===== config.mk =====
export PLATFORM = ihp-sg13g2
export DESIGN_NAME = stop_status_bank
export DESIGN_NICKNAME = d
export VERILOG_FILES = /design/src/rtl/stop_status_pkg.sv /design/src/rtl/stop_status_ch.sv /design/src/rtl/stop_status_bank.sv
export SDC_FILE = /design/constraint.sdc
export NUM_CORES = 1
export LEC_CHECK = 0
export BUFFER_PORTS_ARGS = -buffer_cell sg13g2_buf_4
export CAP_MARGIN = 20
export CORE_ASPECT_RATIO = 0.6
export CORE_MARGIN = 22
export CORE_UTILIZATION = 45
export DETAILED_ROUTE_END_ITERATION = 8
export PLACE_DENSITY = 0.74
export SLEW_MARGIN = 20
export SYNTH_ARGS = -nofsm -noshare
export SYNTH_HDL_FRONTEND = slang
export SYNTH_SLANG_ARGS = --single-unit

===== constraint.sdc =====
create_clock -name clk -period 1.2 [get_ports clk]
set_input_delay 0.06 -clock clk [delete_from_list [all_inputs] [get_ports clk]]
set_output_delay 0.06 -clock clk [all_outputs]
set_load 0.005 [all_outputs]

===== src/rtl/stop_status_pkg.sv =====
// Shared types for the multi-channel stop status bank.
// Optional build macro: STOP_STATUS_GET_EDGE_EN (see stop_status_ch).
package stop_status_pkg;

  localparam int unsigned MODE_W = 2;

  // Per-channel stop-status behaviour; the reserved code falls back to toggle.
  typedef enum logic [MODE_W-1:0] {
    MODE_TOGGLE  = 2'b00,
    MODE_LATCH   = 2'b01,
    MODE_STRETCH = 2'b10,
    MODE_RSVD    = 2'b11
  } mode_e;

endpackage : stop_status_pkg


===== src/rtl/stop_status_ch.sv =====
// One stop-status channel: strobe holdoff, mode-dependent q, saturating count.
// Macro STOP_STATUS_GET_EDGE_EN: get passes through a registered rising-edge
// detector (one extra cycle of latency); otherwise get is level-sensitive.
module stop_status_ch
  import stop_status_pkg::*;
#(
  parameter int unsigned CNT_W  = 8,
  parameter int unsigned HOLD_W = 4
) (
  input  logic              clk,
  input  logic              rst,
  input  logic              live_rising_i,
  input  logic              get_i,
  input  logic [1:0]        mode_i,
  input  logic [HOLD_W-1:0] holdoff_i,
  output logic              q_o,
  output logic              q_next_o,
  output logic [CNT_W-1:0]  cnt_o
);

  localparam logic [CNT_W-1:0]  CNT_MAX = '1;
  localparam logic [HOLD_W-1:0] HC_ZERO = '0;

  mode_e mode;
  logic  ev;

  logic              q_q, q_d;
  logic [CNT_W-1:0]  cnt_q, cnt_d;
  logic [HOLD_W-1:0] hc_q, hc_d;

  logic              q_base;
  logic [CNT_W-1:0]  cnt_base;
  logic [HOLD_W-1:0] hc_base;
  logic              accept;

  assign mode = mode_e'(mode_i);

`ifdef STOP_STATUS_GET_EDGE_EN
  logic get_q, get_prev_q;

  // Registered edge detector; reset to 0 so a get high at release is an edge.
  always_ff @(posedge clk or posedge rst) begin
    if (rst) begin
      get_q      <= 1'b0;
      get_prev_q <= 1'b0;
    end else begin
      get_q      <= get_i;
      get_prev_q <= get_q;
    end
  end

  assign ev = get_q & ~get_prev_q;
`else
  assign ev = get_i;
`endif

  // Next state: live_rising clears first, then the strobe is judged on the cleared state.
  always_comb begin
    q_base   = live_rising_i ? 1'b0 : q_q;
    cnt_base = live_rising_i ? '0   : cnt_q;
    hc_base  = live_rising_i ? '0   : hc_q;
    accept   = ev && (hc_base == HC_ZERO);
    q_d      = q_base;
    cnt_d    = cnt_base;
    hc_d     = hc_base;

    if (accept) begin
      hc_d = holdoff_i;
      if (cnt_base != CNT_MAX) begin
        cnt_d = cnt_base + CNT_W'(1);
      end
      case (mode)
        MODE_LATCH, MODE_STRETCH: q_d = 1'b1;
        default:                  q_d = ~q_base;
      endcase
    end else begin
      // Stretch pulse ends once the holdoff window has fully drained.
      if ((mode == MODE_STRETCH) && (hc_base == HC_ZERO)) begin
        q_d = 1'b0;
      end
      if (hc_base != HC_ZERO) begin
        hc_d = hc_base - HOLD_W'(1);
      end
    end
  end

  // Channel state registers.
  always_ff @(posedge clk or posedge rst) begin
    if (rst) begin
      q_q   <= 1'b0;
      cnt_q <= '0;
      hc_q  <= '0;
    end else begin
      q_q   <= q_d;
      cnt_q <= cnt_d;
      hc_q  <= hc_d;
    end
  end

  assign q_o      = q_q;
  assign q_next_o = q_d;
  assign cnt_o    = cnt_q;

endmodule : stop_status_ch


===== src/rtl/stop_status_bank.sv =====
// Multi-channel stop status bank beside the live/run controller.
// live_rising snapshots all q bits into q_snap and clears every channel.
// Macro STOP_STATUS_GET_EDGE_EN selects edge-detected get inside each channel.
module stop_status_bank
  import stop_status_pkg::*;
#(
  parameter int unsigned N_CH   = 4,
  parameter int unsigned CNT_W  = 8,
  parameter int unsigned HOLD_W = 4
) (
  input  logic                  clk,
  input  logic                  rst,
  input  logic                  live_rising,
  input  logic [N_CH-1:0]       get,
  input  logic [2*N_CH-1:0]     cfg_mode,
  input  logic [HOLD_W-1:0]     holdoff,
  output logic [N_CH-1:0]       q,
  output logic                  q_any,
  output logic [N_CH-1:0]       q_snap,
  output logic [N_CH*CNT_W-1:0] cnt
);

  logic [N_CH-1:0] q_w;
  logic [N_CH-1:0] q_next_w;
  logic [N_CH-1:0] q_snap_q, q_snap_d;
  logic            q_any_q, q_any_d;

  // Independent channels, packed onto the flat output buses.
  for (genvar i = 0; i < int'(N_CH); i++) begin : g_ch
    stop_status_ch #(
      .CNT_W  (CNT_W),
      .HOLD_W (HOLD_W)
    ) u_ch (
      .clk           (clk),
      .rst           (rst),
      .live_rising_i (live_rising),
      .get_i         (get[i]),
      .mode_i        (cfg_mode[2*i +: 2]),
      .holdoff_i     (holdoff),
      .q_o           (q_w[i]),
      .q_next_o      (q_next_w[i]),
      .cnt_o         (cnt[CNT_W*i +: CNT_W])
    );
  end

  // Snapshot of pre-clear q and OR of next-state q so q_any lines up with q.
  always_comb begin
    q_snap_d = q_snap_q;
    q_any_d  = |q_next_w;
    if (live_rising) begin
      q_snap_d = q_w;
    end
  end

  // Bank-level registers.
  always_ff @(posedge clk or posedge rst) begin
    if (rst) begin
      q_snap_q <= '0;
      q_any_q  <= 1'b0;
    end else begin
      q_snap_q <= q_snap_d;
      q_any_q  <= q_any_d;
    end
  end

  assign q      = q_w;
  assign q_any  = q_any_q;
  assign q_snap = q_snap_q;

endmodule : stop_status_bank


==> Yosys cells after proc, flatten, opt, wreduce, memory -nomap -nowiden <==
Cells that the tools add are included.
W data, S select, Z words.
{ "classes": {"n_addsub": 8, "eq_ne": 12, "n_mux": 40, "bitwise_logic": 4, "n_reduce_logical": 21} }
{ "op_table": {"columns": ["cell", "count"], "rows": [
  ["$mux W8", 12],
  ["$mux W4", 12],
  ["$add A8 B1 Y8 const B", 4],
  ["$ne A8 B8 Y1 const B", 4],
  ["$logic_not A4 Y1", 4],
  ["$mux W1", 16],
  ["$reduce_bool A4 Y1", 4],
  ["$sub A4 B1 Y4 const B", 4],
  ["$eq A2 B1 Y1 const B", 4],
  ["$eq A2 B2 Y1 const B", 4],
  ["$logic_and A1 B1 Y1", 8],
  ["$reduce_or A2 Y1", 4],
  ["$not A1 Y1", 4],
  ["$reduce_or A4 Y1", 1]
]} }
{ "word_totals": {"register_bits": 57, "inputBits": 19, "out_inout_bits": 41, "elab_cells": 99} }

==> Depth between registers and ports, before layout <==
Gate-level depths: netlist of run 1.
{ "logic_depth": {"ltp_word": 6, "depth_mapped": 6, "depth_no_buf": 4} }

==> Modules after synthesis <==
A second synthesis of run 1 with hierarchy kept.
{ "unflattened": {"cells_unflattened": 323, "area_unflattened_um2": 5431.9} }
{ "by_module_without_submodules": {"columns": ["mod", "instances", "cells_per_inst", "area_each_um2", "seq_area_each_um2"], "rows": [
  ["stop_status_ch", 4, 78, 1273.6, 636.9],
  ["stop_status_bank", 1, 11, 337.5, 244.9]
]} }

==> Worst setup path before layout of run 1 <==
Ideal clock, no wire load.
{ "synth_path": {"kind": "flip-flop to flip-flop", "startpoint": "register g_ch[3].u_ch.hc_q[1]", "endpoint": "register g_ch[3].u_ch.cnt_q[1]", "setup_time_ps": 129, "t_arrival_ps": 874, "setup_slack_ps": 197, "stages_incl_launch_ff": 7, "n_path_buf": 2, "synth_period_minus_slack_ps": 1003, "cell_sequence": "dfrbpq_1 > or4_1 > buf_4 > nor3_1 > nand3_1 > buf_4 > o21ai_1"} }
{ "synth_via": {"elab_chain_cells": 4} }
{ "synth_rtl": {"columns": ["item", "line_no", "source"], "rows": [
  ["start: declaration", "stop_status_ch.sv:29", "logic [HOLD_W-1:0] hc_q, hc_d;"],
  ["start signal: assignment", "stop_status_ch.sv:92", "hc_q <= '0;"],
  ["start signal: assignment", "stop_status_ch.sv:96", "hc_q <= hc_d;"],
  ["$mux W4", "stop_status_ch.sv:61", "hc_base = live_rising_i ? '0 : hc_q;"],
  ["$logic_not A4 Y1", "stop_status_ch.sv:62", "accept = ev && (hc_base == HC_ZERO);"],
  ["$logic_and A1 B1 Y1", "stop_status_ch.sv:62", null],
  ["$mux W8", "stop_status_ch.sv:67", "if (accept) begin"],
  ["net g_ch[3].u_ch.cnt_d[1]", "stop_status_ch.sv:28", "logic [CNT_W-1:0] cnt_q, cnt_d;"],
  ["end signal: assignment", "stop_status_ch.sv:95", "cnt_q <= cnt_d;"],
  ["end: declaration", "stop_status_ch.sv:28", null]
]} }
The timed path passes the listed nets, and every way through them passes these cells.
A chain may end at the register's enable or synchronous reset.

==> Worst setup path in the final report of run 1 <==
{ "layout_path": {"startpoint": "register g_ch[2].u_ch.hc_q[2]", "endpoint": "register g_ch[2].u_ch.cnt_q[6]"} }
{ "layout_via": {"elab_chain_cells": 4} }
{ "layout_rtl": {"columns": ["item", "line_no"], "rows": [
  ["start: declaration", "stop_status_ch.sv:29"],
  ["start signal: assignment", "stop_status_ch.sv:92"],
  ["start signal: assignment", "stop_status_ch.sv:96"],
  ["$mux W4", "stop_status_ch.sv:61"],
  ["$logic_not A4 Y1", "stop_status_ch.sv:62"],
  ["$logic_and A1 B1 Y1", "stop_status_ch.sv:62"],
  ["$mux W8", "stop_status_ch.sv:67"],
  ["net g_ch[2].u_ch.cnt_d[6]", "stop_status_ch.sv:28"],
  ["end signal: assignment", "stop_status_ch.sv:95"],
  ["end: declaration", "stop_status_ch.sv:28"]
]} }
The timed path passes the listed nets, and every way through them passes these cells.

==> results of run 1 <==
-- Yosys cell counts --
cell type / n
nand2_1: 22
nor2_2: 3
nand4_1: 2
xor2_1: 10
nor3_1: 16
o21ai_1: 39
or2_1: 3
nor2_1: 14
a22oi_1: 5
nand3b_1: 8
and4_1: 5
nor2b_1: 12
nand2b_1: 7
buf_8: 1
buf_4: 5
dfrbpq_1: 57
a21o_1: 5
inv_1: 10
buf_1: 11
or3_1: 4
and2_1: 4
or4_1: 5
xnor2_1: 5
nor4_1: 4
nand3_1: 22
and3_1: 2
nor4_2: 4
mux2_1: 6
a221oi_1: 4
a21oi_1: 23
nor3_2: 2
-- registers in the layout, indices dropped and copies added (netlist names) --
register / count
g_ch.u_ch.cnt_o: 32
g_ch.u_ch.hc_q: 16
g_ch.u_ch.q_o: 4
q_any: 1
q_snap: 4
-- worst reg2reg max path, delay by kind of cell, from the launching register on --
family,cells,stage delay [ns]
flops,1,0.20
buf+inv,1,0.14
simple gates,4,0.68
-- final cells by class --
class                           instances  area, um2  share of cell area, %
Sequential cell                        57       2792                  37.50
Clock buffer                           17      749.3                  10.06
Multi-Input combinational cell        236       2448                  32.87
Timing Repair Buffer                  109       1363                  18.30
Clock inverter                          7      38.10                 0.5117
Inverter                               10      56.25                 0.7554
-- kinds of logic (layout without fill, tap and decap cells) --
group / count (synthesis) / count (layout)
DFF: 57 / 57
buffers and inverters: 27 / 143
xor gates and xnor gates: 15 / 15
muxes: 6 / 6
and+or+nand+nor: 139 / 139
AOI/OAI and AO/OA: 76 / 76
-- cell usage in the layout, fill, tap and decap left out, types with 3 or more instances in the layout --
| cell type | count |
|---|---|
| nor2_2 | 3 |
| nand2b_1 | 7 |
| a21o_1 | 5 |
| buf_4 | 60 |
| nor4_2 | 4 |
| o21ai_1 | 39 |
| or3_1 | 4 |
| nor2b_1 | 12 |
| xnor2_1 | 5 |
| and2_1 | 4 |
| or2_1 | 3 |
| and4_1 | 5 |
| a221oi_1 | 4 |
| buf_8 | 4 |
| nand3_1 | 22 |
| a21oi_1 | 23 |
| inv_1 | 16 |
| dlygate4sd3_1 | 9 |
| mux2_1 | 6 |
| nor2_1 | 14 |
| xor2_1 | 10 |
| buf_16 | 16 |
| or4_1 | 5 |
| a22oi_1 | 5 |
| nand3b_1 | 8 |
| nor4_1 | 4 |
| dfrbpq_1 | 57 |
| buf_2 | 3 |
| buf_1 | 34 |
| nor3_1 | 16 |
| nand2_1 | 22 |
-- worst paths after layout --
path | to | slack, ns | cells after the start
min reg2reg | g_ch[2].u_ch.cnt_o[7] | 0.32 | 2
min in group clk | g_ch[3].u_ch.q_o | 0.09 | 4
max in group asynchronous | g_ch[0].u_ch.hc_q[1] | 0.82 | 4
min | q_snap[0] | 0.02 | 2
max | g_ch[2].u_ch.cnt_o[6] | 0.06 | 5
max reg2reg | g_ch[2].u_ch.cnt_o[6] | 0.06 | 5
-- metrics by stage --
step	utilization, %	cell area (um2)	cells
finish	63.02	7446	436
global route	63.02	7446	436
CTS	62.70	7408	432
detailed placement	54.79	6474	399
global placement	54.79	6474	399
floorplan	-	5472	320
-- power by group through the flow --
stage | clock network (mW) | logic [mW] | registers, mW
floorplan | 0 | 0.521 | 3.05
global placement | 0 | 0.796 | 3.07
detailed placement | 0 | 0.820 | 3.08
CTS | 2.79 | 0.843 | 3.06
global route | 2.88 | 0.950 | 3.08
finish | 2.75 | 0.863 | 3.06
-- metal layers --
layer | vias up | part of all wire [%] | wire length (um)
Metal1 | 1418 | - | -
Metal2 | 1269 | 49 | 5561
Metal3 | 28 | 50 | 5749
Metal4 | 0 | 1.1 | 125
Metal5 | - | 0 | 0
-- timing repair --
item                                    4_1_cts  5_1_grt
hold buffers                                  9        0
gates resized for setup                       0        0
setup buffers                                 0        4
endpoints found under the setup margin        0        7
hold endpoints to repair                     22        0
==> results.cfg, run 1 <==
[status]
status = finished with violations
violations = max-fanout violations

[floorplan]
tapCellCount = 0
die_x_um = 186.3
rows = 22
die-height_um = 129.4
ios = 60
dieArea_mm2 = 0.02411
start_util_pct = 46.30
core-area_mm2 = 0.01182

[final_layout]
nFillCells = 598
diodes = 0
drive_above_1_share_pct = 21.33
nets = 450
area_growth_pct = 36.12

[clock_tree]
clockRootBuffer = buf_8
cts_made_buffers = 17
clk_latency_ns = 0.29
clock_path_buffers = 2
path_clk_slew_ns = 0.03
clkSinkCount = 57
tritoncts = built
cts_max_level = 4

[place]
port_buffers = 59
preCtsSetupSlack_ns = 0.06065
dp_hpwl_mm = 8.886
routabilityCongestion = 0.5288

[pwr]
p_leak_nw = 333.2
clkPwrFrac_pct = 41.2
seqPwrFrac_pct = 45.9
powerDensity_mw_per_mm2 = 895.9
p_switching_mw = 1.321
combPwrFrac_pct = 12.9
internal-power_mw = 5.350
peakVddDrop_uv = 10060
p_sw_share_pct = 19.80
p_total_mw = 6.672

[synthesis]
synth_cell_type_count = 31
syn_nets = 339
syn_area_per_cell_um2 = 17.10
ys_seq_area_share_pct = 51.05
synth_comb_area_leader = simple AND/OR/NAND/NOR gates
synthCells = 320
synth_xor_area_share_pct = 3.980
synth_mux_area_share_pct = 1.990
syn-cell-area_mm2 = 0.005470
synthSimpleGateAreaFrac_pct = 25.27
ys_warn_count = 1
ys_top_cells_by_area = dfrbpq_1 51%, o21ai_1 6.5%, a21oi_1 3.8%
synth_compound_area_share_pct = 13.50
synth_area_leader_cell = dfrbpq_1
synth_top_area_share_pct = 51.05
synth-seq-cells = 57

[grt]
grtUsageTotal_pct = 6.707
grtUsagemetal4_pct = 0
use_metal3_pct = 12.05
metal2_usage_pct = 15.13
grt_pass1_wl_mm = 17.87
grt_max_degree = 17
antenna_found_initial = 0
grt_overflow = 0
grt-busiest-layer = Metal2
grt_pass1_vias = 2796

[worst_setup_path]
crit_type = reg -> reg
worstPathRequired_ns = 1.37
max_stage_delay_ns = 0.27
worstReg2RegStart = g_ch[2].u_ch.hc_q[2]
end_kind = register
critPathBufInv = 1
startpoint = g_ch[2].u_ch.hc_q[2]
crit_chain = or4_1 -> buf_1 -> nor4_2 -> or2_1 -> and3_1
cp.arrival_ns = 1.31
crit_slowest_cell = or4_1
critPathTopFamily = simple AND/OR/NAND/NOR gates
cp-start-kind = register
cp_max_fo = 5

[detailed_routing]
wl_per_cell_um = 26.23
detail-route-antenna-nets = 0
drt_iter0_markers = 122
drtPass1Iterations = 4
vias = 2715
via_per_inst = 6.227
drc = 0
wl_mm = 11.44

[timing]
clock.fmax_ghz = 0.8796
slew_violations = 0
worst_slew_pin_slew_ns = 0.2698
setup_viol = 0
clock_skew_ns = 0.006674
fin_ws_ns = 0.06310
max_slew_margin_pct = 89.24
finalHoldViolations = 0
finalCritPeriodShare_pct = 94.74
drv_fanout = 1
fin_hold_ws_ns = 0.01671
fin_setup_tns_ns = 0
fin_crit_ns = 1.137
rsz0062_at_grt = false

[run]
cap_violations = 0

[min_path]
hp-class = in -> async
No activity file was read; power rests on OpenSTA's default activity.
==> run 2: changes to the inputs <==
Settings changed: RECOVER_POWER set to 25.
==> run 2 against run 1 <==
Compared with the run above: final cell count unchanged; sequential share of layout area up 0.092 points; via count about the same; cell area down 0.24%; clock skew about the same; the run still ends with max-fanout violations unresolved.
==> results.cfg, run 2 (same netlist as run 1, synthesis figures left out) <==
[status]
status = finished with violations
violations = max-fanout violations

[worst_setup_path]
end_kind = register
worstReg2RegStart = g_ch[2].u_ch.hc_q[2]
crit_slowest_cell = or4_1
crit_chain = or4_1 -> buf_1 -> nor4_2 -> or2_1 -> and3_1
reg2regPathDepth = 5
max_stage_delay_ns = 0.27
crit_type = reg -> reg
r2r_end = g_ch[2].u_ch.cnt_o[6]
cp-start-kind = register
worstPathRequired_ns = 1.37
reg2reg_slack_ns = 0.06
cp_max_fo = 5
cp.arrival_ns = 1.31

[min_path]
hold_path_depth = 4
min_to = g_ch[3].u_ch.q_o
hold_start = cfg_mode[7]
hp-class = in -> reg

[clock_tree]
cts_max_level = 4
tritoncts = built
clkSinkCount = 57
cts_made_buffers = 17
clock_path_buffers = 2
cts_resized = 0
path_clk_slew_ns = 0.03
clockRootBuffer = buf_8
clk_latency_ns = 0.29

[detailed_routing]
wl_metal4_um = 125
metal2Wirelength_mm = 5.560
routed.top_layer = Metal4
via_per_inst = 6.229
drt_iter0_markers = 108
detail-route-antenna-nets = 0
drtPass1Iterations = 4
wl_per_cell_um = 26.23
drc = 0
vias = 2716
route.metal3.wl_mm = 5.750
wl_mm = 11.44

[grt]
grt_pass1_wl_mm = 17.87
grtUsageTotal_pct = 6.707
antenna_found_initial = 0
grt_pass1_vias = 2796
grt_max_degree = 17
grt_overflow = 0

[place]
port_buffers = 59
preCtsSetupSlack_ns = 0.06065
dp_hpwl_mm = 8.886
routabilityCongestion = 0.5288

[timing]
fin_crit_ns = 1.137
fin_setup_tns_ns = 0
rsz0062_at_grt = false
finalHoldViolations = 0
finalCritPeriodShare_pct = 94.74
max_slew_margin_pct = 89.13
drv_fanout = 1
worst_slew_pin_slew_ns = 0.2726
setup_viol = 0
clock.fmax_ghz = 0.8796
clock_skew_ns = 0.006668
slew_violations = 0
fin_ws_ns = 0.06310

[pwr]
p_switching_mw = 1.322
seqPwrFrac_pct = 45.9
internal-power_mw = 5.347
peakVddDrop_uv = 10060
clkPwrFrac_pct = 41.2
powerDensity_mw_per_mm2 = 897.9
p_sw_share_pct = 19.82
combPwrFrac_pct = 12.9
p_leak_nw = 333.6

[final_layout]
multi_input_area_mm2 = 0.002448
largest_register_ffs = 32
area_growth_pct = 35.79
nFillCells = 599
nets = 450
mostFrequentLayoutCell = buf_4
regArea_mm2 = 0.002792
fin_util_pct = 62.87
drive_above_1_share_pct = 20.64
diodes = 0
final_cell_mix = 59 x buf_4, 57 x dfrbpq_1, 39 x o21ai_1

[floorplan]
die_x_um = 186.3
ios = 60
tapCellCount = 0
dieArea_mm2 = 0.02411
die-height_um = 129.4
rows = 22
start_util_pct = 46.30
core-area_mm2 = 0.01182

[run]
cap_violations = 0
[run 2: cell count changes in the layout (fill, tap and decap cells not counted), sizes merged]
| cell | delta |
|---|---|
| dlygate4sd2 | +1 |
| buf | -1 |
[run 2: final cells by class]
class,instances,share of cell area [%]
Clock buffer,17,10.09
Timing Repair Buffer,109,18.12
Multi-Input combinational cell,236,32.95
Inverter,10,0.7328
Sequential cell,57,37.59
Clock inverter,7,0.5129
[run 2: per-layer routing]
| layer | global-route usage, % | vias up |
|---|---|---|
| Metal1 | - | 1419 |
| Metal2 | 15.13 | 1269 |
| Metal3 | 12.05 | 28 |
| Metal4 | 0 | 0 |
| Metal5 | 0 | - |
[run 2: worst max path at each step]
stage	start	end
after CTS	g_ch[3].u_ch.hc_q[2]	g_ch[3].u_ch.cnt_o[2]
after global placement	g_ch[0].u_ch.hc_q[0]	q_any
after floorplan	g_ch[3].u_ch.hc_q[1]	g_ch[3].u_ch.cnt_o[1]
after detailed placement	g_ch[1].u_ch.hc_q[0]	g_ch[1].u_ch.cnt_o[5]
after global routing	get[3]	g_ch[3].u_ch.cnt_o[2]
final	g_ch[2].u_ch.hc_q[2]	g_ch[2].u_ch.cnt_o[6]
[run 2: through the flow]
step | area [um2] | cells | hold WS (ns) | power [mW]
global placement | 6474 | 399 | 0.2373 | 3.864
finish | 7428 | 436 | 0.09172 | 6.670
global route | 7428 | 436 | 0.1228 | 6.908
detailed placement | 6474 | 399 | 0.2384 | 3.901
CTS | 7408 | 432 | 0.005355 | 6.694
floorplan | 5472 | 320 | 0.1541 | 3.571
[run 2: worst max-delay path, delay by kind of cell (launching register included)]
family | cells | cell delay [ns]
flops | 1 | 0.20
simple gates | 4 | 0.68
buf+inv | 1 | 0.14
[run 2: what timing repair did]
item                       in CTS  in global routing
setup endpoints to repair       0                  7
setup buffers                   0                  4
hold endpoints to repair       22                  0
hold buffers                    9                  0
[run 2: power groups by stage]
stage	logic [mW]	clock network (mW)	registers, mW
after floorplan	0.521	0	3.05
after global placement	0.796	0	3.07
after detailed placement	0.820	0	3.08
after CTS	0.843	2.79	3.06
after global routing	0.946	2.88	3.08
final	0.860	2.75	3.06
